$ cat config.mk
export PLATFORM = asap7
export DESIGN_NAME = set_assoc_cache_flat
export DESIGN_NICKNAME = d
export VERILOG_FILES = /design/src/rtl/set_assoc_cache_if.sv /design/src/rtl/set_assoc_cache.sv /design/src/flat_wrapper.sv
export SDC_FILE = /design/constraint.sdc
export NUM_CORES = 1
export LEC_CHECK = 0
export BUFFER_PORTS_ARGS = -buffer_cell BUFx2_ASAP7_75t_R
export CAP_MARGIN = 20
export CORE_MARGIN = 3
export CORE_UTILIZATION = 45
export CORNER = BC
export DETAILED_ROUTE_END_ITERATION = 10
export HOLD_SLACK_MARGIN = 3.0
export SLEW_MARGIN = 20
export SYNTH_ARGS = -nofsm -noshare
export SYNTH_HDL_FRONTEND = slang
export SYNTH_SLANG_ARGS = --single-unit
export TNS_END_PERCENT = 5
$ cat constraint.sdc
# times in ps, capacitances in fF
create_clock -name CLK -period 500 [get_ports CLK]
set_clock_uncertainty 10 [all_clocks]
set_input_delay 100 -clock CLK [delete_from_list [all_inputs] [get_ports CLK]]
set_output_delay 100 -clock CLK [all_outputs]
set_load 5 [all_outputs]
$ cat src/rtl/set_assoc_cache_if.sv
// set_assoc_cache_if
//  Bundles the CPU data port and the main-memory port of the cache.
//  slave  : view used by the cache (receives CPU requests, issues memory requests)
//  master : view used by the CPU/memory side that drives the cache
//  CPU side   : Req, MemWrite, ByteEn, A, WD -> cache; RD, Ready <- cache
//  Memory side: MReq, MWE, MA, MWD <- cache; MRD, MAck -> cache
interface set_assoc_cache_if #(
  parameter int DATA_WIDTH = 32
) ();
  localparam int NBYTES = DATA_WIDTH / 8;

  logic                  Req;
  logic                  MemWrite;
  logic [NBYTES-1:0]     ByteEn;
  logic [DATA_WIDTH-1:0] A;
  logic [DATA_WIDTH-1:0] WD;
  logic [DATA_WIDTH-1:0] RD;
  logic                  Ready;

  logic                  MReq;
  logic                  MWE;
  logic [DATA_WIDTH-1:0] MA;
  logic [DATA_WIDTH-1:0] MWD;
  logic [DATA_WIDTH-1:0] MRD;
  logic                  MAck;

  modport slave (
    input  Req, MemWrite, ByteEn, A, WD, MRD, MAck,
    output RD, Ready, MReq, MWE, MA, MWD
  );

  modport master (
    output Req, MemWrite, ByteEn, A, WD, MRD, MAck,
    input  RD, Ready, MReq, MWE, MA, MWD
  );
endinterface

$ cat src/rtl/set_assoc_cache.sv
// set_assoc_cache
//  N-way set-associative, write-back, write-allocate data cache, one word per
//  line, true-LRU replacement. Hits complete in the cycle after the request is
//  sampled; misses write back a dirty victim, fill the line from memory and
//  then re-run the lookup, which is guaranteed to hit.
// Ports
//  CLK : rising-edge clock
//  RST : asynchronous active-high reset
//  bus : set_assoc_cache_if.slave (CPU request/response + memory req/ack)
module set_assoc_cache #(
  parameter int DATA_WIDTH     = 32,
  parameter int SET_ADDR_WIDTH = 2,
  parameter int WAYS           = 2
) (
  input logic              CLK,
  input logic              RST,
  set_assoc_cache_if.slave bus
);
  localparam int TAG_WIDTH = DATA_WIDTH - SET_ADDR_WIDTH - 2;
  localparam int NBYTES    = DATA_WIDTH / 8;
  localparam int NSETS     = 2 ** SET_ADDR_WIDTH;
  localparam int AGE_W     = $clog2(WAYS);

  typedef enum logic [1:0] {IDLE, LOOKUP, WRITEBACK, ALLOCATE} state_t;

  state_t state, state_next;

  logic                  valid    [NSETS][WAYS];
  logic                  dirty    [NSETS][WAYS];
  logic [TAG_WIDTH-1:0]  tag_mem  [NSETS][WAYS];
  logic [DATA_WIDTH-1:0] data_mem [NSETS][WAYS];
  logic [AGE_W-1:0]      age      [NSETS][WAYS];

  logic [DATA_WIDTH-1:0] a_q;
  logic [DATA_WIDTH-1:0] wd_q;
  logic [NBYTES-1:0]     be_q;
  logic                  we_q;
  logic [AGE_W-1:0]      victim_q;

  logic [SET_ADDR_WIDTH-1:0] set_idx;
  logic [TAG_WIDTH-1:0]      tag_in;
  logic                      unused_byte_offset;

  assign set_idx            = a_q[SET_ADDR_WIDTH+1:2];
  assign tag_in             = a_q[DATA_WIDTH-1:SET_ADDR_WIDTH+2];
  assign unused_byte_offset = ^a_q[1:0];

  logic                  hit;
  logic [AGE_W-1:0]      hit_way;
  logic [AGE_W-1:0]      victim_way;
  logic [DATA_WIDTH-1:0] hit_data;
  logic [DATA_WIDTH-1:0] merged;

  // Victim: the LRU way, overridden by the lowest-index invalid way. The
  // descending loop lets the lowest invalid index win.
  always_comb begin
    hit        = 1'b0;
    hit_way    = '0;
    victim_way = '0;
    for (int w = 0; w < WAYS; w++) begin
      if (valid[set_idx][w] && (tag_mem[set_idx][w] == tag_in)) begin
        hit     = 1'b1;
        hit_way = AGE_W'(w);
      end
      if (age[set_idx][w] == AGE_W'(WAYS - 1)) begin
        victim_way = AGE_W'(w);
      end
    end
    for (int w = WAYS - 1; w >= 0; w--) begin
      if (!valid[set_idx][w]) begin
        victim_way = AGE_W'(w);
      end
    end
    hit_data = data_mem[set_idx][hit_way];
    merged   = hit_data;
    for (int b = 0; b < NBYTES; b++) begin
      if (be_q[b]) begin
        merged[8*b +: 8] = wd_q[8*b +: 8];
      end
    end
  end

  always_ff @(posedge CLK or posedge RST) begin
    if (RST) begin
      state <= IDLE;
    end else begin
      state <= state_next;
    end
  end

  always_comb begin
    state_next = state;
    bus.Ready  = 1'b0;
    bus.RD     = '0;
    bus.MReq   = 1'b0;
    bus.MWE    = 1'b0;
    bus.MA     = '0;
    bus.MWD    = '0;
    case (state)
      IDLE: begin
        if (bus.Req) begin
          state_next = LOOKUP;
        end
      end
      LOOKUP: begin
        if (hit) begin
          bus.Ready  = 1'b1;
          bus.RD     = hit_data;
          state_next = IDLE;
        end else if (valid[set_idx][victim_way] && dirty[set_idx][victim_way]) begin
          state_next = WRITEBACK;
        end else begin
          state_next = ALLOCATE;
        end
      end
      WRITEBACK: begin
        bus.MReq = 1'b1;
        bus.MWE  = 1'b1;
        bus.MA   = {tag_mem[set_idx][victim_q], set_idx, 2'b00};
        bus.MWD  = data_mem[set_idx][victim_q];
        if (bus.MAck) begin
          state_next = ALLOCATE;
        end
      end
      ALLOCATE: begin
        bus.MReq = 1'b1;
        bus.MA   = {tag_in, set_idx, 2'b00};
        if (bus.MAck) begin
          state_next = LOOKUP;
        end
      end
      default: state_next = IDLE;
    endcase
  end

  // LRU touch on hit: ways younger than the hit way age by one, hit way
  // becomes MRU, so ages stay a permutation of 0..WAYS-1.
  always_ff @(posedge CLK or posedge RST) begin
    if (RST) begin
      a_q      <= '0;
      wd_q     <= '0;
      be_q     <= '0;
      we_q     <= 1'b0;
      victim_q <= '0;
      for (int s = 0; s < NSETS; s++) begin
        for (int w = 0; w < WAYS; w++) begin
          valid[s][w] <= 1'b0;
          dirty[s][w] <= 1'b0;
          age[s][w]   <= AGE_W'(w);
        end
      end
    end else begin
      case (state)
        IDLE: begin
          if (bus.Req) begin
            a_q  <= bus.A;
            wd_q <= bus.WD;
            be_q <= bus.ByteEn;
            we_q <= bus.MemWrite;
          end
        end
        LOOKUP: begin
          if (hit) begin
            for (int w = 0; w < WAYS; w++) begin
              if (AGE_W'(w) == hit_way) begin
                age[set_idx][w] <= '0;
              end else if (age[set_idx][w] < age[set_idx][hit_way]) begin
                age[set_idx][w] <= age[set_idx][w] + 1'b1;
              end
            end
            if (we_q) begin
              dirty[set_idx][hit_way] <= 1'b1;
            end
          end else begin
            victim_q <= victim_way;
          end
        end
        ALLOCATE: begin
          if (bus.MAck) begin
            valid[set_idx][victim_q] <= 1'b1;
            dirty[set_idx][victim_q] <= 1'b0;
          end
        end
        default: ;
      endcase
    end
  end

  // Tag and data storage carry no reset; valid bits gate their use.
  always_ff @(posedge CLK) begin
    if ((state == LOOKUP) && hit && we_q) begin
      data_mem[set_idx][hit_way] <= merged;
    end
    if ((state == ALLOCATE) && bus.MAck) begin
      tag_mem[set_idx][victim_q]  <= tag_in;
      data_mem[set_idx][victim_q] <= bus.MRD;
    end
  end
endmodule

$ cat src/flat_wrapper.sv
// flat-port wrapper written by rule: the top's interface ports become plain ports
module set_assoc_cache_flat 
#(
  parameter int DATA_WIDTH     = 32,
  parameter int SET_ADDR_WIDTH = 2,
  parameter int WAYS           = 2
)
  (CLK, RST, bus_Req, bus_MemWrite, bus_ByteEn, bus_A, bus_WD, bus_MRD, bus_MAck, bus_RD, bus_Ready, bus_MReq, bus_MWE, bus_MA, bus_MWD);
  set_assoc_cache_if #(.DATA_WIDTH(DATA_WIDTH)) bus_i ();
  input logic CLK;
  input logic RST;
  input wire logic [$bits(bus_i.Req)-1:0] bus_Req;
  input wire logic [$bits(bus_i.MemWrite)-1:0] bus_MemWrite;
  input wire logic [$bits(bus_i.ByteEn)-1:0] bus_ByteEn;
  input wire logic [$bits(bus_i.A)-1:0] bus_A;
  input wire logic [$bits(bus_i.WD)-1:0] bus_WD;
  input wire logic [$bits(bus_i.MRD)-1:0] bus_MRD;
  input wire logic [$bits(bus_i.MAck)-1:0] bus_MAck;
  output wire logic [$bits(bus_i.RD)-1:0] bus_RD;
  output wire logic [$bits(bus_i.Ready)-1:0] bus_Ready;
  output wire logic [$bits(bus_i.MReq)-1:0] bus_MReq;
  output wire logic [$bits(bus_i.MWE)-1:0] bus_MWE;
  output wire logic [$bits(bus_i.MA)-1:0] bus_MA;
  output wire logic [$bits(bus_i.MWD)-1:0] bus_MWD;
  assign bus_i.Req = bus_Req;
  assign bus_i.MemWrite = bus_MemWrite;
  assign bus_i.ByteEn = bus_ByteEn;
  assign bus_i.A = bus_A;
  assign bus_i.WD = bus_WD;
  assign bus_i.MRD = bus_MRD;
  assign bus_i.MAck = bus_MAck;
  assign bus_RD = bus_i.RD;
  assign bus_Ready = bus_i.Ready;
  assign bus_MReq = bus_i.MReq;
  assign bus_MWE = bus_i.MWE;
  assign bus_MA = bus_i.MA;
  assign bus_MWD = bus_i.MWD;
  set_assoc_cache #(.DATA_WIDTH(DATA_WIDTH), .SET_ADDR_WIDTH(SET_ADDR_WIDTH), .WAYS(WAYS)) u_core (.CLK(CLK), .RST(RST), .bus(bus_i));
endmodule
$ cat asap7_excerpts/config.mk
# From asap7/config.mk (excerpt)
# A value set with ?= is a default, which the design's own settings replace.
export DONT_USE_CELLS          = *x1p*_ASAP7* *xp*_ASAP7*
export DONT_USE_CELLS          += SDF* ICG*
export MIN_ROUTING_LAYER       ?= M2
export MIN_CLK_ROUTING_LAYER   ?= M4
export MAX_ROUTING_LAYER       ?= M7
$ cat asap7_excerpts/tech.lef
# From asap7/lef/asap7_tech_1x_201209.lef (excerpt)
LAYER M2
  TYPE ROUTING ;
  DIRECTION HORIZONTAL ;
  WIDTH 0.018 ;
  PITCH 0.045 0.036 ;
END M2
LAYER M3
  TYPE ROUTING ;
  DIRECTION VERTICAL ;
  PITCH 0.036 ;
  WIDTH 0.018 ;
END M3
LAYER M4
  TYPE ROUTING ;
  DIRECTION HORIZONTAL ;
  PITCH 0.048 ;
  WIDTH 0.024 ;
END M4
LAYER M5
  TYPE ROUTING ;
  DIRECTION VERTICAL ;
  PITCH 0.048 ;
  WIDTH 0.024 ;
END M5
LAYER M6
  TYPE ROUTING ;
  DIRECTION HORIZONTAL ;
  PITCH 0.064 ;
  WIDTH 0.032 ;
END M6
LAYER M7
  TYPE ROUTING ;
  DIRECTION VERTICAL ;
  PITCH 0.064 ;
  WIDTH 0.032 ;
  TYPE ROUTING ;
  DIRECTION VERTICAL ;
END M7
# From asap7/lef/asap7sc7p5t_28_R_1x_220121a.lef (excerpt)
SITE asap7sc7p5t
  CLASS CORE ;
  SIZE 0.054 BY 0.270 ;
END asap7sc7p5t
$ cat asap7_excerpts/setRC.tcl
# From asap7/setRC.tcl (excerpt)
# kohm/um and fF/um, for estimates until the routed wires are extracted.
set_layer_rc -layer M2 -resistance 4.62311E-02 -capacitance 1.84542E-01
set_layer_rc -layer M3 -resistance 3.63251E-02 -capacitance 1.53955E-01
set_layer_rc -layer M4 -resistance 2.03083E-02 -capacitance 1.89434E-01
set_layer_rc -layer M5 -resistance 1.93005E-02 -capacitance 1.71593E-01
set_layer_rc -layer M6 -resistance 1.18619E-02 -capacitance 1.76146E-01
set_layer_rc -layer M7 -resistance 1.25311E-02 -capacitance 1.47030E-01
set_wire_rc -signal -resistance 3.23151E-02 -capacitance 1.73323E-01
set_wire_rc -clock -resistance 5.13971E-02 -capacitance 1.44549E-01
$ cat asap7_excerpts/cells.lib
/* Excerpt of the cell library that the flow read, with its values unchanged. It holds, for a
   selection of cell families, the type with the most total area after synthesis of the first run.
   It also covers part of the worst setup path after synthesis of the first run. Delay tables are
   given for some arcs of that path, cut to the rows and columns near its slews and loads. Where
   several tables fit an arc's edges, the slowest sets its delay; tables that set no delay on this
   path are left out. Further tables are examples, with their first few index points only. All files
   have the units and conditions of the first. Everything else is left out. */
/* asap7/lib/NLDM/asap7sc7p5t_AO_RVT_FF_nldm_211120.lib.gz */
library (asap7sc7p5t_AO_RVT_FF_nldm_211120) {
  delay_model : table_lookup;
  capacitive_load_unit (1,ff);
  leakage_power_unit : "1pW";
  time_unit : "1ps";
  voltage_unit : "1V";
  nom_temperature : 0;
  nom_voltage : 0.77;
  operating_conditions (PVT_0P77V_0C) {
    process : 1;
    temperature : 0;
    voltage : 0.77;
  }
  lu_table_template (delay_template_7x7_x1) {
    variable_1 : input_net_transition;
    variable_2 : total_output_net_capacitance;
  }
  cell (AO21x1_ASAP7_75t_R) {
    area : 0.08748;
    leakage_power () {
      value : 82.0151;
    }
    pin (Y) {
      direction : output;
      function : "(A1 * A2) + (B)";
      max_capacitance : 46.08;
      timing () {
        related_pin : "B";
        timing_sense : positive_unate;
        timing_type : combinational;
        when : "(!A1 * A2)";
        cell_fall (delay_template_7x7_x1) {
          index_1 ("5, 10, 20");
          index_2 ("2.88, 5.76");
          values ( \
            "20.9613, 27.8794", \
            "22.0666, 28.9953", \
            "24.1997, 31.1317" \
          );
        }
      }
    }
    pin (A1) {
      direction : input;
      capacitance : 0.620008;
      rise_capacitance : 0.620008;
      fall_capacitance : 0.611597;
    }
    pin (A2) {
      direction : input;
      capacitance : 0.634173;
      rise_capacitance : 0.634173;
      fall_capacitance : 0.634001;
    }
    pin (B) {
      direction : input;
      capacitance : 0.634463;
      rise_capacitance : 0.626818;
      fall_capacitance : 0.634463;
    }
  }
}
/* asap7/lib/NLDM/asap7sc7p5t_INVBUF_RVT_FF_nldm_220122.lib.gz */
library (asap7sc7p5t_INVBUF_RVT_FF_nldm_211120) {
  lu_table_template (delay_template_7x7_x1) {
    variable_1 : input_net_transition;
    variable_2 : total_output_net_capacitance;
  }
  cell (BUFx3_ASAP7_75t_R) {
    area : 0.08748;
    pin (Y) {
      direction : output;
      function : "A";
      max_capacitance : 92.16;
      timing () {
        related_pin : "A";
        timing_sense : positive_unate;
        timing_type : combinational;
        cell_rise (delay_template_7x7_x1) {
          index_1 ("5, 10");
          index_2 ("2.88, 5.76, 11.52");
          values ( \
            "13.2707, 16.1685, 21.4832", \
            "14.7776, 17.6644, 22.9715" \
          );
        }
      }
    }
    pin (A) {
      direction : input;
      capacitance : 0.693513;
      rise_capacitance : 0.693366;
      fall_capacitance : 0.693513;
    }
  }
}
/* asap7/lib/NLDM/asap7sc7p5t_OA_RVT_FF_nldm_211120.lib.gz */
library (asap7sc7p5t_OA_RVT_FF_nldm_211120) {
  cell (OA21x2_ASAP7_75t_R) {
    area : 0.10206;
    leakage_power () {
      value : 118.393;
    }
    pin (Y) {
      direction : output;
      function : "(A1 * B) + (A2 * B)";
      max_capacitance : 92.16;
    }
    pin (A1) {
      direction : input;
      capacitance : 0.618357;
      rise_capacitance : 0.61012;
      fall_capacitance : 0.618357;
    }
    pin (A2) {
      direction : input;
      capacitance : 0.64849;
      rise_capacitance : 0.64849;
      fall_capacitance : 0.648421;
    }
    pin (B) {
      direction : input;
      capacitance : 0.636321;
      rise_capacitance : 0.636321;
      fall_capacitance : 0.629252;
    }
  }
}
/* asap7/lib/NLDM/asap7sc7p5t_SIMPLE_RVT_FF_nldm_211120.lib.gz */
library (asap7sc7p5t_SIMPLE_RVT_FF_nldm_250407) {
  lu_table_template (delay_template_7x7) {
    variable_1 : input_net_transition;
    variable_2 : total_output_net_capacitance;
  }
  cell (AND5x1_ASAP7_75t_R) {
    area : 0.11664;
    pin (Y) {
      direction : output;
      function : "(A * B * C * D * E)";
      max_capacitance : 368.64;
      timing () {
        related_pin : "B";
        timing_sense : positive_unate;
        timing_type : combinational;
        cell_rise (delay_template_7x7) {
          index_1 ("10, 20");
          index_2 ("5.76, 11.52");
          values ( \
            "41.4794, 57.4004", \
            "43.4719, 59.4063" \
          );
        }
      }
    }
    pin (A) {
      direction : input;
      capacitance : 0.565781;
      rise_capacitance : 0.563914;
      fall_capacitance : 0.565781;
    }
    pin (B) {
      direction : input;
      capacitance : 0.521039;
      rise_capacitance : 0.521039;
      fall_capacitance : 0.510908;
    }
    pin (C) {
      direction : input;
      capacitance : 0.519626;
      rise_capacitance : 0.519626;
      fall_capacitance : 0.508592;
    }
    pin (D) {
      direction : input;
      capacitance : 0.519304;
      rise_capacitance : 0.519304;
      fall_capacitance : 0.507665;
    }
    pin (E) {
      direction : input;
      capacitance : 0.560405;
      rise_capacitance : 0.560405;
      fall_capacitance : 0.547897;
    }
  }
  cell (NAND2x1_ASAP7_75t_R) {
    area : 0.08748;
    cell_leakage_power : 73.0228;
    leakage_power () {
      value : 73.0228;
    }
    pin (Y) {
      direction : output;
      function : "(!A) + (!B)";
      max_capacitance : 46.08;
    }
    pin (A) {
      direction : input;
      capacitance : 1.07898;
      rise_capacitance : 1.07898;
      fall_capacitance : 1.04531;
    }
    pin (B) {
      direction : input;
      capacitance : 1.08055;
      rise_capacitance : 1.07894;
      fall_capacitance : 1.08055;
    }
  }
  cell (NAND3x1_ASAP7_75t_R) {
    area : 0.16038;
    pin (Y) {
      direction : output;
      function : "(!A) + (!B) + (!C)";
      max_capacitance : 46.08;
      timing () {
        related_pin : "C";
        timing_sense : negative_unate;
        timing_type : combinational;
        cell_rise (delay_template_7x7) {
          index_1 ("10, 20, 40");
          index_2 ("0.72, 1.44");
          values ( \
            "12.5021, 14.5585", \
            "15.8824, 17.9823", \
            "21.3146, 23.981" \
          );
        }
      }
    }
    pin (A) {
      direction : input;
      capacitance : 1.42068;
      rise_capacitance : 1.41627;
      fall_capacitance : 1.42068;
    }
    pin (B) {
      direction : input;
      capacitance : 1.38196;
      rise_capacitance : 1.38196;
      fall_capacitance : 1.33708;
    }
    pin (C) {
      direction : input;
      capacitance : 1.33341;
      rise_capacitance : 1.33341;
      fall_capacitance : 1.28371;
    }
  }
}
/* asap7/lib/NLDM/asap7sc7p5t_SEQ_RVT_FF_nldm_220123.lib */
library (asap7sc7p5t_SEQ_RVT_FF_nldm_220123) {
  lu_table_template (delay_template_7x7) {
    variable_1 : input_net_transition;
    variable_2 : total_output_net_capacitance;
  }
  power_lut_template (passive_power_template_7x1) {
    variable_1 : input_transition_time;
  }
  cell (DFFASRHQNx1_ASAP7_75t_R) {
    area : 0.37908;
    pin (QN) {
      direction : output;
      function : "IQN";
      max_capacitance : 46.08;
      timing () {
        related_pin : "CLK";
        timing_sense : non_unate;
        timing_type : rising_edge;
        cell_fall (delay_template_7x7) {
          index_1 ("5, 10");
          index_2 ("1.44, 2.88, 5.76");
          values ( \
            "40.4407, 46.7566, 56.3899", \
            "41.9779, 48.2945, 57.9249" \
          );
        }
      }
    }
    pin (CLK) {
      direction : input;
      capacitance : 0.503152;
      rise_capacitance : 0.503152;
      fall_capacitance : 0.502958;
    }
    pin (D) {
      direction : input;
      capacitance : 0.623429;
      rise_capacitance : 0.623429;
      fall_capacitance : 0.620511;
    }
    pin (RESETN) {
      direction : input;
      capacitance : 0.802909;
      rise_capacitance : 0.802909;
      fall_capacitance : 0.800303;
    }
    pin (SETN) {
      direction : input;
      capacitance : 1.16446;
      rise_capacitance : 1.16211;
      fall_capacitance : 1.16446;
    }
    ff (IQN,IQNN) {
      clear : "!SETN";
      clocked_on : "CLK";
      next_state : "!D";
      preset : "!RESETN";
    }
  }
  cell (DFFHQNx1_ASAP7_75t_R) {
    area : 0.2916;
    leakage_power () {
      value : 150.698;
    }
    pin (QN) {
      direction : output;
      function : "IQN";
      max_capacitance : 46.08;
    }
    pin (CLK) {
      direction : input;
      capacitance : 0.52201;
      rise_capacitance : 0.517449;
      fall_capacitance : 0.52201;
      internal_power () {
        when : "(!D * !QN)";
        fall_power (passive_power_template_7x1) {
          index_1 ("5, 10, 20");
          values ( \
            "0.729938, 0.724046, 0.718802" \
          );
        }
      }
    }
    pin (D) {
      direction : input;
      capacitance : 0.62135;
      rise_capacitance : 0.62135;
      fall_capacitance : 0.619256;
    }
    ff (IQN,IQNN) {
      clocked_on : "CLK";
      next_state : "!D";
    }
  }
}
[Word level (Yosys, flattened, before mapping)]
Memory sizes are Yosys's and may differ from the RTL's.
Index checks and enable logic that the tools add are counted.
Operators by class
  $add $sub $neg: 2
  $lt $le $gt $ge: 9
  equality and inequality tests: 10
  multiplexer cells: 150
  bitwise gates (word level): 77
  reductions and logical operators: 18
Operators with widths (count)
  $mux W32: 11
  $mux W64: 2
  $mux W28: 4
  $mux W8: 13
  $mux W1: 89
  $demux W32 S1: 2
  $or A1 B1 Y1: 64
  $pmux W32 S2: 1
  $eq A28 B28 Y1: 2
  $mux W56: 1
  $demux W28 S1: 1
  $mux W2: 13
  $and A8 B8 Y8: 3
  $not A8 Y8: 3
  $bwmux W8: 2
  $demux W2 S2: 4
  $or A8 B8 Y8: 2
  $pmux W8 S2: 1
  $bmux W2 S2: 3
  $logic_and A1 B1 Y1: 9
  $pmux W2 S4: 1
  $reduce_and A2 Y1: 4
  $ge A2 B2 Y1 const B: 3
  $ne A2 B2 Y1 const B: 3
  17 further kinds: 25
Word-level totals
  register bits: 96
  RAM bits: 480
  input port bits: 105
  output and inout port bits: 99
  memories: 2
Memory list
  u_core.data_mem: depth 4, bits a word 64, read ports 1, clocked after memory_dff 0, write ports 1, RTL line set_assoc_cache.sv:31  | logic [DATA_WIDTH-1:0] data_mem [NSETS][WAYS];
  u_core.tag_mem: depth 4, bits a word 56, read ports 1, clocked after memory_dff 0, write ports 1, RTL line set_assoc_cache.sv:30  | logic [TAG_WIDTH-1:0] tag_mem [NSETS][WAYS];

[Logic depth before layout (Yosys ltp)]
Gate-level depths: netlist of the first run.
  depth after elaboration: 18
  depth in mapped cells: 14
  depth with buffers taken out: 9

[Worst setup path after synthesis of the first run]
No wires, ideal clock.
  kind: register -> output
  from: reg u_core.a_q[3]
  to: out bus_RD[22]
  data arrival time: 325.4 ps
  setup slack: 64.6 ps
  cell stages (with the launch flop): 14
  path buffers: 4
  cell sequence: DFFASRHQNx1 > BUFx3 > BUFx4f > AND2x2 > AO21x1 > NAND3x1 > AND5x1 > AND4x1 > AND4x1 > AO22x1 > BUFx3 > AND2x4 > BUFx3 > OA211x2
Between the ends
  longest elaborated chain between the ends: 12
  elaborated cells between the ends (all ways): 19
  those cells by class: eq/ne (2); mux (11); bitwise (2); reduce/logical (2); memory (2)
Ends and longest elaborated chain
  start: declaration: RTL line set_assoc_cache.sv:34  | logic [DATA_WIDTH-1:0] a_q;
  start signal: assignment: RTL line set_assoc_cache.sv:156  | a_q <= bus.A;
  parallel branches: the longest is 10 deep, another holds $mem_v2 Z4 W56
  $mux W32 *: RTL line set_assoc_cache.sv:106  | if (hit) begin
  $mux W32 *: RTL line set_assoc_cache.sv:99  | case (state)
  end: declaration: RTL line flat_wrapper.sv:19  | output wire logic [$bits(bus_i.RD)-1:0] bus_RD;
Every way passes the cells marked *. The select of a mux whose other input is x is not followed.

[Worst setup path in the final report of the first run]
  from: reg u_core.a_q[3]
  to: out bus_RD[30]
The elaborated chain is that of the path after synthesis.

[The excerpt's cells in the synthesized netlist of the first run]
Cells by type
  DFFHQNx1: count 480, area of all instances 139.968 µm²
  OA21x2: count 504, area of all instances 51.438 µm²
  DFFASRHQNx1: count 94, area of all instances 35.634 µm²
  AO21x1: count 339, area of all instances 29.656 µm²
  NAND2x1: count 330, area of all instances 28.868 µm²
  BUFx3: count 42, area of all instances 3.674 µm²
  NAND3x1: count 7, area of all instances 1.123 µm²
  AND5x1: count 7, area of all instances 0.816 µm²
  types not in the excerpt (39): count 1925, area of all instances 184.481 µm²
  total: count 3728, area of all instances 475.658 µm²

[Worst setup path after synthesis of the first run, arc by arc]
No wires, ideal clock.
Start of the path
  kind: register -> output
  clock arrival at the launching flip-flop: 0.0 ps
Arc by arc
  DFFASRHQNx1: arc CLK to QN, edge in and out rise to fall, input transition 0.0 ps, load capacitance 3.29 fF, arc delay 46.6 ps
  BUFx3: arc A to Y, edge in and out fall to fall, input transition 28.8 ps, load capacitance 8.43 fF, arc delay 25.6 ps
  BUFx4f: arc A to Y, edge in and out fall to fall, input transition 17.5 ps, load capacitance 7.53 fF, arc delay 20.1 ps
  AND2x2: arc A to Y, edge in and out fall to fall, input transition 12.9 ps, load capacitance 0.63 fF, arc delay 16.2 ps
  AO21x1: arc B to Y, edge in and out fall to fall, input transition 5.5 ps, load capacitance 3.59 fF, arc delay 22.8 ps
  NAND3x1: arc C to Y, edge in and out fall to rise, input transition 20.9 ps, load capacitance 0.52 fF, arc delay 15.5 ps
  AND5x1: arc B to Y, edge in and out rise to rise, input transition 16.2 ps, load capacitance 0.61 fF, arc delay 28.5 ps
  AND4x1: arc B to Y, edge in and out rise to rise, input transition 11.7 ps, load capacitance 0.61 fF, arc delay 21.2 ps
  AND4x1: arc B to Y, edge in and out rise to rise, input transition 9.8 ps, load capacitance 1.52 fF, arc delay 24.4 ps
  AO22x1: arc B2 to Y, edge in and out rise to rise, input transition 15.2 ps, load capacitance 0.69 fF, arc delay 17.9 ps
  BUFx3: arc A to Y, edge in and out rise to rise, input transition 9.3 ps, load capacitance 7.90 fF, arc delay 19.4 ps
  AND2x4: arc B to Y, edge in and out rise to rise, input transition 18.9 ps, load capacitance 3.19 fF, arc delay 18.1 ps
  BUFx3: arc A to Y, edge in and out rise to rise, input transition 9.0 ps, load capacitance 9.03 fF, arc delay 20.4 ps
  OA211x2: arc C to Y, edge in and out rise to rise, input transition 21.1 ps, load capacitance 5.00 fF, arc delay 28.8 ps
At the end point
  data arrival time: 325.4 ps
  data required time: 390.0 ps
  setup slack: 64.6 ps

==> metrics, run 1 <==
status=complete, but fails checks; failing checks=negative setup slack; CTS H-Tree Depth=2; multi-input logic area=254 um2; Post-synth ARST share=16.4%; XOR/XNOR Fraction of Synth Area=1.12%; slowest stage cell, crit path=OA211x2; routed length on M3=6.60 mm; Vias/cell=8.66; CP max stage delay=65 ps; hold crit path type=reg2reg; CP Launch Type=register; PwrDens=22100 nW/um2; detailed-route via count=35900; Overall Global Routing Usage=10.6%; area of the mapped netlist=476 um2; drt drc=0; CTS Hold Buffers Added=0; CTS tree=built; unrepaired setup endpoints after global routing=yes; Avg WL per Cell=3.31 um; cell with the most instances after synthesis=OA21x2; area share of and/or/nand/nor cells after synthesis=14.5%; worst path cell trace=BUFx10, BUFx12f, BUFx24, BUFx24, OA211x2, AO21x1, AO21x1, OA211x2, BUFx2; crit path kind=reg2out; Core Rows=119; floorplan core area=1040 um2; worst vdd ir=8.01 mV; Static Leak=307 nW; DP HPWL=8.46 mm; M4 Wirelength=1.41 mm; post-synthesis cell type count=47; post-synth top area share=29.4%; clock root cell=BUFx8; post-layout worst setup margin=-68.6 ps; Seq/Total Area, Yosys=36.9%; Routed WL=13.7 mm; synth cell count leaders=OA21x2 (504), DFFHQNx1 (480), INVx1 (378); placed cell area=484 um2; clock-pin slew on the worst setup and hold paths=16 ps; CTS Sinks=574; GRT Residual Overflow=0; Compound-Gate Fraction of Synth Area=37.5%; clock buffer depth=3; Final period util=114%; post-synthesis adder-cell area fraction=0%; Synth Register Bits=574; vias in the first global route=30200; peak fanout along the critical path=110; die width=38.5 um; fmax=1760 MHz; Final min period=569 ps; synth warn=1; Hold Path Depth=1; Slew headroom=7.74%; largest net degree at the start of global routing=240; combinational family with the most area after synthesis=compound AO/OA/AOI/OAI gates; first-pass detailed-route iteration total=4; M2 Routed Length=5.30 mm; share of layout cells above drive strength 1=35.4%; dpl cells=4065; Slew @ Worst Pin=295 ps; nets=3922; Tot Pwr=0.0111 W; flop2flop setup slack=35 ps; Post-DRT Antenna Nets=0; port bufs=199; cell taking the most area after synthesis=DFFHQNx1; Register Area=176 um2; Diodes inserted=0; Synth Area per Inst=0.128 um2; global-route wire length before repair=19.5 mm; # fillers=5472; final slew viol count=0; hold_ws=25.1 ps; worst skew pair latency=75 ps; Crit path required time=390 ps; Finished Layout Cells=4141; die area=1480 um2; synthesized instance count=3728; Routability Congestion=0.569; Initial DRC Count=665; Fin. Hold Viols=0; Synth Flop Type=DFFHQNx1; Die Span Y=38.5 um; worst r2r path cells=10; Design Area, Final=503 um2; CP arrival=459 ps; max_cap viols=0; synth top area cells=DFFHQNx1 (29%), OA21x2 (11%), DFFASRHQNx1 (7.5%), AO21x1 (6.2%), NAND2x1 (6.1%); area grow syn2layout=5.77%; Critical Path End Type=primary output; CTS buffer count=34; initial core utilization=45.6%; I/O pin total=204; final setup violation count=51
-- power by group --
part	switching (W)	internal, W	total [W]	leakage, nW
Sequential	0.000645	0.00312	0.00376	82.4
Clock	0.000658	0.000787	0.00145	14.2
Combinational	0.00299	0.00294	0.00593	211
Total	0.00430	0.00685	0.0111	307
-- flip-flops by register name (all words and copies together) (netlist names) --
name / flops
u_core.wd_q: 32
u_core.data_mem: 256
u_core.age: 8
u_core.a_q: 30
u_core.be_q: 4
u_core.tag_mem: 224
u_core.dirty: 8
u_core.we_q: 1
u_core.state: 2
u_core.valid: 8
u_core.victim_q: 1
-- final timing paths --
path,end,startpoint
max in group asynchronous,u_core.valid[4]$_DFFE_PP0P_,RST
max,bus_RD[30],u_core.a_q[3]$_DFFE_PP0P_
min,u_core.tag_mem[1][3]$_DFFE_PP_,u_core.tag_mem[1][3]$_DFFE_PP_
min reg2reg,u_core.tag_mem[1][3]$_DFFE_PP_,u_core.tag_mem[1][3]$_DFFE_PP_
max reg2reg,u_core.data_mem[1][15]$_DFFE_PP_,u_core.a_q[3]$_DFFE_PP0P_
min in group asynchronous,u_core.a_q[16]$_DFFE_PP0P_,RST
-- stage by stage --
| stage | setup slack [ps] | setup TNS [ps] | utilization, % |
|---|---|---|---|
| global route | -68.0 | -2735 | 48.2 |
| CTS | -47.7 | -2152 | 48.1 |
| detailed placement | 22.2 | 0 | 46.4 |
| global placement | 22.6 | 0 | 46.4 |
| finish | -68.6 | -2726 | 48.2 |
| floorplan | 64.6 | 0 | - |
-- worst max-delay path: cells and delay by family, from the launching register on --
kind | cells | cell delay (ps)
buffers and inverters | 5 | 107
DFF | 1 | 49
AOI/OAI and AO/OA | 4 | 135
-- cells in the final DEF, fill, tap and decap left out, types with 115 or more instances in the layout --
| cell | count |
|---|---|
| OA211x2 | 223 |
| INVx1 | 376 |
| AO32x1 | 115 |
| AO21x1 | 335 |
| AOI21x1 | 122 |
| OA21x2 | 504 |
| AO22x1 | 133 |
| NAND2x1 | 325 |
| DFFHQNx1 | 480 |
| BUFx2 | 192 |
-- repair_timing --
item | 4_1_cts | 5_1_grt
setup endpoints to repair | 53 | 57
gates resized for setup | 55 | 14
pin swaps | 5 | 6
setup buffers | 2 | 4
gates cloned | 5 | 1
-- cell families after synthesis --
logic type / Yosys count
compound gates: 1614
buf+inv: 739
other cells: 2
xor+xnor: 33
simple gates: 766
flops: 574
-- per-layer routing --
layer	GRT usage, %	vias to the layer above	part of all wire [%]
M1	-	13100	-
M2	25.3	20400	39
M3	21.4	2173	48
M4	2.50	229	10
M5	2.09	0	3.0
M6	0	0	0
M7	0	-	0
-- area by class of cell --
class                           count  share of cell area (%)
Inverter                          379                    3.33
Clock inverter                      6                  0.0985
Clock buffer                       56                    2.80
Tie cell                           96                   0.835
Multi-Input combinational cell   2416                    50.5
Timing Repair Buffer              316                    5.85
Tap cell                          298                    1.73
Sequential cell                   574                    34.9
Note: power is estimated with default switching activity, not from simulation.
==> run 2, diff against run 1 <==
==> constraint.sdc (replaced) <==
# times in ps, capacitances in fF
create_clock -name CLK -period 500 [get_ports CLK]
set_clock_uncertainty 10 [all_clocks]
set_input_delay 100 -clock CLK [delete_from_list [all_inputs] [get_ports CLK]]
set_output_delay 100 -clock CLK [all_outputs]
set_load 10 [all_outputs]
==> run 2 against run 1 <==
The flow still finishes with violations (negative setup slack). Critical path depth shrank 1. Non-clock buffer count grew 15. Setup slack gained 20 ps. Fmax grew 3.6%. Sequential power is essentially flat. Die area is the same. First-iteration DRC count grew 18%. Critical path type unchanged. Largest cell class unchanged. Largest power group unchanged. Highest routed layer unchanged.
==> metrics, run 2 (synthesis results as in run 1) <==
status=complete, but fails checks; failing checks=negative setup slack; Post-DRT Antenna Nets=0 (unchanged); final setup violation count=47 (-7.8%); Vias/cell=8.68 (+0.16%); worst setup path startpoint=u_core.a_q[3]$_DFFE_PP0P_; global-route wire length before repair=19.3 mm (-0.74%); Reg2Reg Launch Point=u_core.a_q[3]$_DFFE_PP0P_; dpl cells=4083 (+0.44%); Slew headroom=12.1% (+4.3 points); most common cell after layout, fill and taps aside=OA21x2; GRT Residual Overflow=0 (unchanged); hold_ws=25.0 ps (-0.0809 ps); crit path kind=reg2out; Avg WL per Cell=3.29 um (-0.82%); peak fanout along the critical path=126 (+15%); CP arrival=439 ps (-20 ps); Critical Path End Type=primary output; first-pass detailed-route iteration total=6 (+2); unrepaired setup endpoints after global routing=yes; most frequent cells in the layout=OA21x2 (504), DFFHQNx1 (480), INVx1 (375), AO21x1 (337), NAND2x1 (326); clock buffer depth=3 (unchanged); floorplan core area=1040 um2 (unchanged); Critical Path Stages=8 (-1); fmax=1820 MHz (+3.6%); Comb power frac=53.9% (+0.6 points); Routability Congestion=0.575 (+1.1%); Slew @ Worst Pin=281 ps (-13.9 ps); slowest stage cell, crit path=OA211x2; clock root cell=BUFx8; Initial DRC Count=788 (+18%); max_cap viols=0 (unchanged); CP max stage delay=55 ps (-10 ps); initial core utilization=45.6% (unchanged); Buf/Inv on CP=4 (-1); PwrDens=22300 nW/um2 (+0.56%); detailed-route via count=36000 (+0.45%); hold crit path type=reg2reg; CTS Hold Buffers Added=0 (unchanged); post-layout worst setup margin=-48.8 ps (+19.8 ps); Fin. Hold Viols=0 (unchanged); r2r endpoint=u_core.data_mem[3][61]$_DFFE_PP_; Psw=0.00444 W (+3.3%); # fillers=5616 (+2.6%); worst r2r path cells=13 (+3); final slew viol count=0 (unchanged); P_int=0.00680 W (-0.60%); die width=38.5 um (unchanged); Static Leak=310 nW (+0.72%); Net Sw Frac=39.5% (+0.91 points); drt drc=0 (unchanged); Finished Layout Cells=4153 (+0.29%); CTS buffer count=34 (unchanged); nets=3935 (+0.33%); clock network power share=12.6% (-0.4 points); Final period util=110% (-4.0 points); DP HPWL=8.53 mm (+0.92%); CP endpoint=bus_MWD[20]; Die Span Y=38.5 um (unchanged); die area=1480 um2 (unchanged); Crit path top cell by count=OA211x2; CTS Sinks=574 (unchanged); Final min period=549 ps (-19.8 ps); share of layout cells above drive strength 1=35.6% (+0.20 points); Core Rows=119 (unchanged); Crit path required time=390 ps (about the same); Reg with most FFs=u_core.data_mem; Routed WL=13.6 mm (-0.53%); vias in the first global route=30500 (+1.0%); Largest regs=u_core.data_mem: 256 flops, u_core.tag_mem: 224 flops, u_core.wd_q: 32 flops; sequential share of power=33.5% (-0.3 points); clock-pin slew on the worst setup and hold paths=15 ps (about the same); port bufs=199 (unchanged); max FFs per register=256 (unchanged); CTS H-Tree Depth=2 (unchanged); worst skew pair latency=76 ps (about the same); worst vdd ir=11.0 mV (+37%); CP top delay family=compound AO/OA/AOI/OAI gates; area grow syn2layout=6.12%; largest net degree at the start of global routing=127 (-47%); I/O pin total=204 (unchanged); worst path cell trace=BUFx10, BUFx6f, BUFx12f, OA211x2, AO21x1, OR2x2, OA211x2, BUFx2; Overall Global Routing Usage=10.5% (-0.11 points); CP Launch Type=register; flop2flop setup slack=57 ps (+22 ps); Diodes inserted=0 (unchanged); CTS tree=built
==> run 2: cell types whose count changed in the layout (fill, tap and decap cells not counted), moves of 5 or more <==
cell,previous run,this run
BUFx2,192,169
BUFx3,75,95
BUFx4f,10,15
BUFx6f,40,55
==> run 2: layout make-up <==
type	instances	area, um2	area share (%)
sequential	574	176	34.8
tie	96	4.20	0.832
tap	298	8.69	1.72
inverter	379	16.8	3.32
multi-input combinational	2414	254	50.3
timing repair buffer	331	31.3	6.20
clock inverter	6	1.01	0.199
clock buffer	55	13.6	2.69
==> run 2: repair_timing <==
action	in CTS	in global routing
setup endpoints to repair	41	56
resized for setup	104	18
setup buffers	1	4
gates cloned	2	2
pin swaps	2	1
==> run 2: worst min-delay path by stage <==
stage          cells past startpoint                       startpoint  slack (ps)                               to
3_5_place_dp                       1  u_core.tag_mem[1][33]$_DFFE_PP_          25  u_core.tag_mem[1][33]$_DFFE_PP_
2_1_floorplan                      1  u_core.tag_mem[2][15]$_DFFE_PP_          24  u_core.tag_mem[2][15]$_DFFE_PP_
3_3_place_gp                       1  u_core.tag_mem[1][21]$_DFFE_PP_          25  u_core.tag_mem[1][21]$_DFFE_PP_
5_1_grt                            2                       bus_WD[26]          23      u_core.wd_q[26]$_DFFE_PP0P_
4_1_cts                            2                         bus_A[4]          21        u_core.a_q[4]$_DFFE_PP0P_
6_report                           1  u_core.tag_mem[1][33]$_DFFE_PP_          25  u_core.tag_mem[1][33]$_DFFE_PP_
==> run 2: routing by layer <==
layer / vias up / global-route usage (%) / share of wire [%] / routed length [um]
M3: 2152 / 21.2 / 48 / 6580
M6: 0 / 0 / 0 / 0
M7: - / 0 / 0 / 0
M5: 0 / 2.27 / 3.2 / 441
M4: 224 / 2.08 / 9.5 / 1290
M2: 20500 / 25.0 / 39 / 5330
M1: 13100 / - / - / -
==> run 2: metrics by stage <==
step	util [%]	cell area [um2]	TNS, ps	total power (W)	setup slack (ps)
after global routing	48.4	505	-1886	0.0116	-51.4
after detailed placement	46.6	486	0	0.00976	22.9
final	48.4	505	-1689	0.0112	-48.8
after CTS	48.3	503	-1139	0.0112	-37.8
after floorplan	-	480	0	0.00903	51.6
after global placement	46.6	486	0	0.00974	22.4
==> run 2: power by group through the flow <==
stage	clock, W	combinational, W	sequential [W]
finish	0.00142	0.00606	0.00376
global route	0.00147	0.00628	0.00381
CTS	0.00142	0.00598	0.00377
detailed placement	0	0.00594	0.00383
global placement	0	0.00592	0.00382
floorplan	0	0.00540	0.00363
==> run 2: worst reg2reg max path: stages, from the launching register on <==
cell,delay [ps]
DFFASRHQNx1,42
BUFx10,22
BUFx4f,51
AND2x2,22
AOI21x1,8
AO21x1,18
XNOR2x2,26
OR5x1,34
NOR3x1,25
BUFx3,32
AO211x2,40
NAND2x2,25
BUFx6f,30
AO32x2,54
==> run 3, diff against run 2 <==
--- a/config.mk
+++ b/config.mk
@@ -5,6 +5,7 @@
 export SDC_FILE = /design/constraint.sdc
 export NUM_CORES = 1
 export LEC_CHECK = 0
+export ABC_AREA = 1
 export BUFFER_PORTS_ARGS = -buffer_cell BUFx2_ASAP7_75t_R
 export CAP_MARGIN = 20
 export CORE_MARGIN = 3
==> run 3 against run 2 <==
The flow still finishes with violations (negative setup slack). Non-clock buffer count rose by 64. Clock-buffer cell count fell by 6. Fmax rose by 0.88%. Clock power barely moved. Area after synthesis rose by 0.78%. Synthesized cell count rose by 1.7%. First-iteration DRC count fell by 32%.
==> metrics, run 3 <==
status=complete, but fails checks; failing checks=negative setup slack; CTS tree=built; Routed WL=12.8 mm (-6.0%); most frequent cells in the layout=AOI21x1 (548), DFFHQNx1 (480), INVx1 (460), NAND2x1 (403), NOR2x1 (380); Fin. Hold Viols=0 (unchanged); Slew @ Worst Pin=267 ps (-14.1 ps); post-synthesis adder-cell area fraction=0% (unchanged); Vias/cell=7.78 (-10%); peak fanout along the critical path=23 (-82%); die width=38.6 um (+0.33%); M4 Wirelength=1.11 mm (-14%); Final period util=109% (-0.96 points); placed cell area=497 um2 (+2.4%); detailed-route via count=33800 (-6.2%); synthesized instance count=3791 (+1.7%); post-layout worst setup margin=-44.0 ps (+4.80 ps); crit path kind=reg2out; Critical Path End Type=primary output; area of the mapped netlist=479 um2 (+0.78%); clock-pin slew on the worst setup and hold paths=15 ps (about the same); synth cell count leaders=AOI21x1 (548), DFFHQNx1 (480), INVx1 (462); CP max stage delay=50 ps (-5 ps); fmax=1840 MHz (+0.88%); final design utilization=50.1% (+1.7 points); M3 Usage GRT=20.6% (-0.60 points); most common cell after layout, fill and taps aside=AOI21x1; drt drc=0 (unchanged); slowest stage cell, crit path=DFFASRHQNx1; port bufs=199 (unchanged); Die Span Y=38.6 um (+0.33%); Reg with most FFs=u_core.data_mem; die area=1490 um2 (+0.66%); synth top area cells=DFFHQNx1 (29%), AOI21x1 (13%), NAND2x1 (7.6%), NOR2x1 (7.4%), DFFASRHQNx1 (7.4%); largest net degree at the start of global routing=94 (-26%); Synth Flop Type=DFFHQNx1; max FFs per register=256 (unchanged); CP Launch Type=register; M2 usage=23.3% (-1.8 points); Buf/Inv on CP=7 (+3); unrepaired setup endpoints after global routing=yes; Avg WL per Cell=2.95 um (-10%); Core Rows=119 (unchanged); CTS Sinks=574 (unchanged); Setup WS pre-CTS=16.9 ps (-5.97 ps); Design Area, Final=524 um2 (+3.8%); Static Leak=311 nW (+0.40%); vias in the first global route=29000 (-4.9%); multi-input logic area=260 um2 (+2.5%); share of layout cells above drive strength 1=23.5% (-12 points); max_cap viols=0 (unchanged); first-pass detailed-route iteration total=4 (-2); Post-DRT Antenna Nets=0 (unchanged); hold crit path type=in2reg; floorplan core area=1050 um2 (+0.33%); Synth Area per Inst=0.126 um2 (-0.90%); Seq/Total Area, Yosys=36.6% (-0.29 points); CTS buffer count=34 (unchanged); CTS H-Tree Depth=2 (unchanged); routed length on M3=6.35 mm (-3.5%); Register Area=176 um2 (unchanged); nets=4125 (+4.8%); Initial DRC Count=539 (-32%); cell with the most instances after synthesis=AOI21x1; Largest regs=u_core.data_mem: 256 flops, u_core.tag_mem: 224 flops, u_core.wd_q: 32 flops; clock root cell=BUFx8; combinational family with the most area after synthesis=compound AO/OA/AOI/OAI gates; Crit path required time=390 ps (about the same); Overall Global Routing Usage=9.94% (-0.52 points); XOR/XNOR Fraction of Synth Area=0.401% (-0.72 points); Compound-Gate Fraction of Synth Area=31.2% (-6.3 points); most used routing layer=M2; CP arrival=434 ps (-5 ps); area grow syn2layout=9.27%; CTS Hold Buffers Added=0 (unchanged); GRT Residual Overflow=0 (unchanged); final slew viol count=0 (unchanged); cell taking the most area after synthesis=DFFHQNx1; post-synthesis cell type count=39 (-17%); clock buffer depth=3 (unchanged); M4 usage=2.26% (+0.18 points); PwrDens=22100 nW/um2 (-0.64%); Final min period=544 ps (-4.80 ps); # fillers=5592 (-0.43%); final setup violation count=50 (+6.4%); Synth Register Bits=574 (unchanged); CP top delay family=simple AND/OR/NAND/NOR gates; area share of and/or/nand/nor cells after synthesis=22.2% (+7.6 points); initial core utilization=45.8% (+0.20 points); DP HPWL=9.13 mm (+7.0%); global-route wire length before repair=18.4 mm (-5.0%); I/O pin total=204 (unchanged); M2 Routed Length=5.02 mm (-5.9%); Routability Congestion=0.587 (+2.0%); worst vdd ir=10.2 mV (-7.1%); Diodes inserted=0 (unchanged); post-synth top area share=29.2% (-0.23 points); synth warn=1 (unchanged); Slew headroom=16.5% (+4.4 points); worst path cell trace=BUFx3, INVx4, BUFx12f, NAND2x2, OAI22x1, NOR2x1, NAND2x1, NAND2x1, NOR2x1, NAND2x1, NOR2x1, NAND2x1, NOR2x1, OAI21x1, BUFx3, BUFx12f, BUFx6f, NOR2x2, BUFx6f; Post-synth ARST share=16.4% (unchanged); worst skew pair latency=77 ps (about the same)
-- run 3: cell types whose count changed after synthesis, sizes merged, moves of 67 or more --
| cell | change |
|---|---|
| AND2 | +129 |
| AOI21 | +426 |
| AO32 | -127 |
| AO22 | -77 |
| NOR2 | +298 |
| NAND2 | +93 |
| OA21 | -308 |
| AO21 | -161 |
| AND3 | -97 |
| INV | +90 |
| OA211 | -209 |
| NAND3 | +67 |
-- run 3: metrics by stage --
stage | std cells | total power [W] | hold WS (ps) | TNS [ps]
6_report | 4344 | 0.0116 | 27.0 | -1561
5_1_grt | 4344 | 0.0120 | 19.9 | -1820
4_1_cts | 4308 | 0.0115 | 18.3 | -1006
3_5_place_dp | 4230 | 0.0100 | 26.9 | 0
3_3_place_gp | 4230 | 0.0100 | 27.0 | 0
2_1_floorplan | 3885 | 0.00914 | 25.6 | 0
-- run 3: timing repair --
| item | CTS | global route |
|---|---|---|
| pin swaps | 8 | 44 |
| gates resized for setup | 74 | 118 |
| cloned | 0 | 5 |
| setup endpoints to repair | 37 | 49 |
| setup buffers | 16 | 31 |
-- run 3: cell families after synthesis --
| kind of cell | Yosys count |
|---|---|
| compound gates | 1296 |
| simple gates | 1142 |
| buf+inv | 765 |
| flops | 574 |
| xor+xnor | 12 |
| other cells | 2 |
-- run 3: final cells by class --
type	count	share of cell area [%]
Inverter	469	3.97
Tap cell	298	1.66
Sequential cell	574	33.5
Timing Repair Buffer	395	7.57
Multi-Input combinational cell	2450	49.7
Tie cell	96	0.802
Clock buffer	49	2.41
Clock inverter	13	0.415
-- run 3: where the power goes --
group | switching, W | leakage (nW) | total, W | internal [W]
clock | 0.000679 | 13.6 | 0.00141 | 0.000726
combinational | 0.00430 | 217 | 0.00675 | 0.00244
sequential | 0.000443 | 79.9 | 0.00344 | 0.00300
total | 0.00542 | 311 | 0.0116 | 0.00617
-- run 3: final timing paths --
kind	startpoint	end	slack (ps)	depth (start not counted)
min in group asynchronous	RST	u_core.wd_q[21]$_DFFE_PP0P_	31	2
max in group asynchronous	RST	u_core.wd_q[14]$_DFFE_PP0P_	367	3
max	u_core.a_q[2]$_DFFE_PP0P_	bus_RD[26]	-44	19
min	bus_A[11]	u_core.a_q[11]$_DFFE_PP0P_	27	2
max reg2reg	u_core.a_q[2]$_DFFE_PP0P_	u_core.data_mem[2][32]$_DFFE_PP_	15	21
min reg2reg	u_core.valid[5]$_DFFE_PP0P_	u_core.valid[5]$_DFFE_PP0P_	28	1
-- run 3: per-layer routing --
metal | part of all wire, % | up-vias
M1 | - | 12700
M2 | 39 | 19300
M3 | 49 | 1619
M4 | 8.6 | 219
M5 | 2.8 | 2
M6 | 0 | 0
M7 | 0 | -
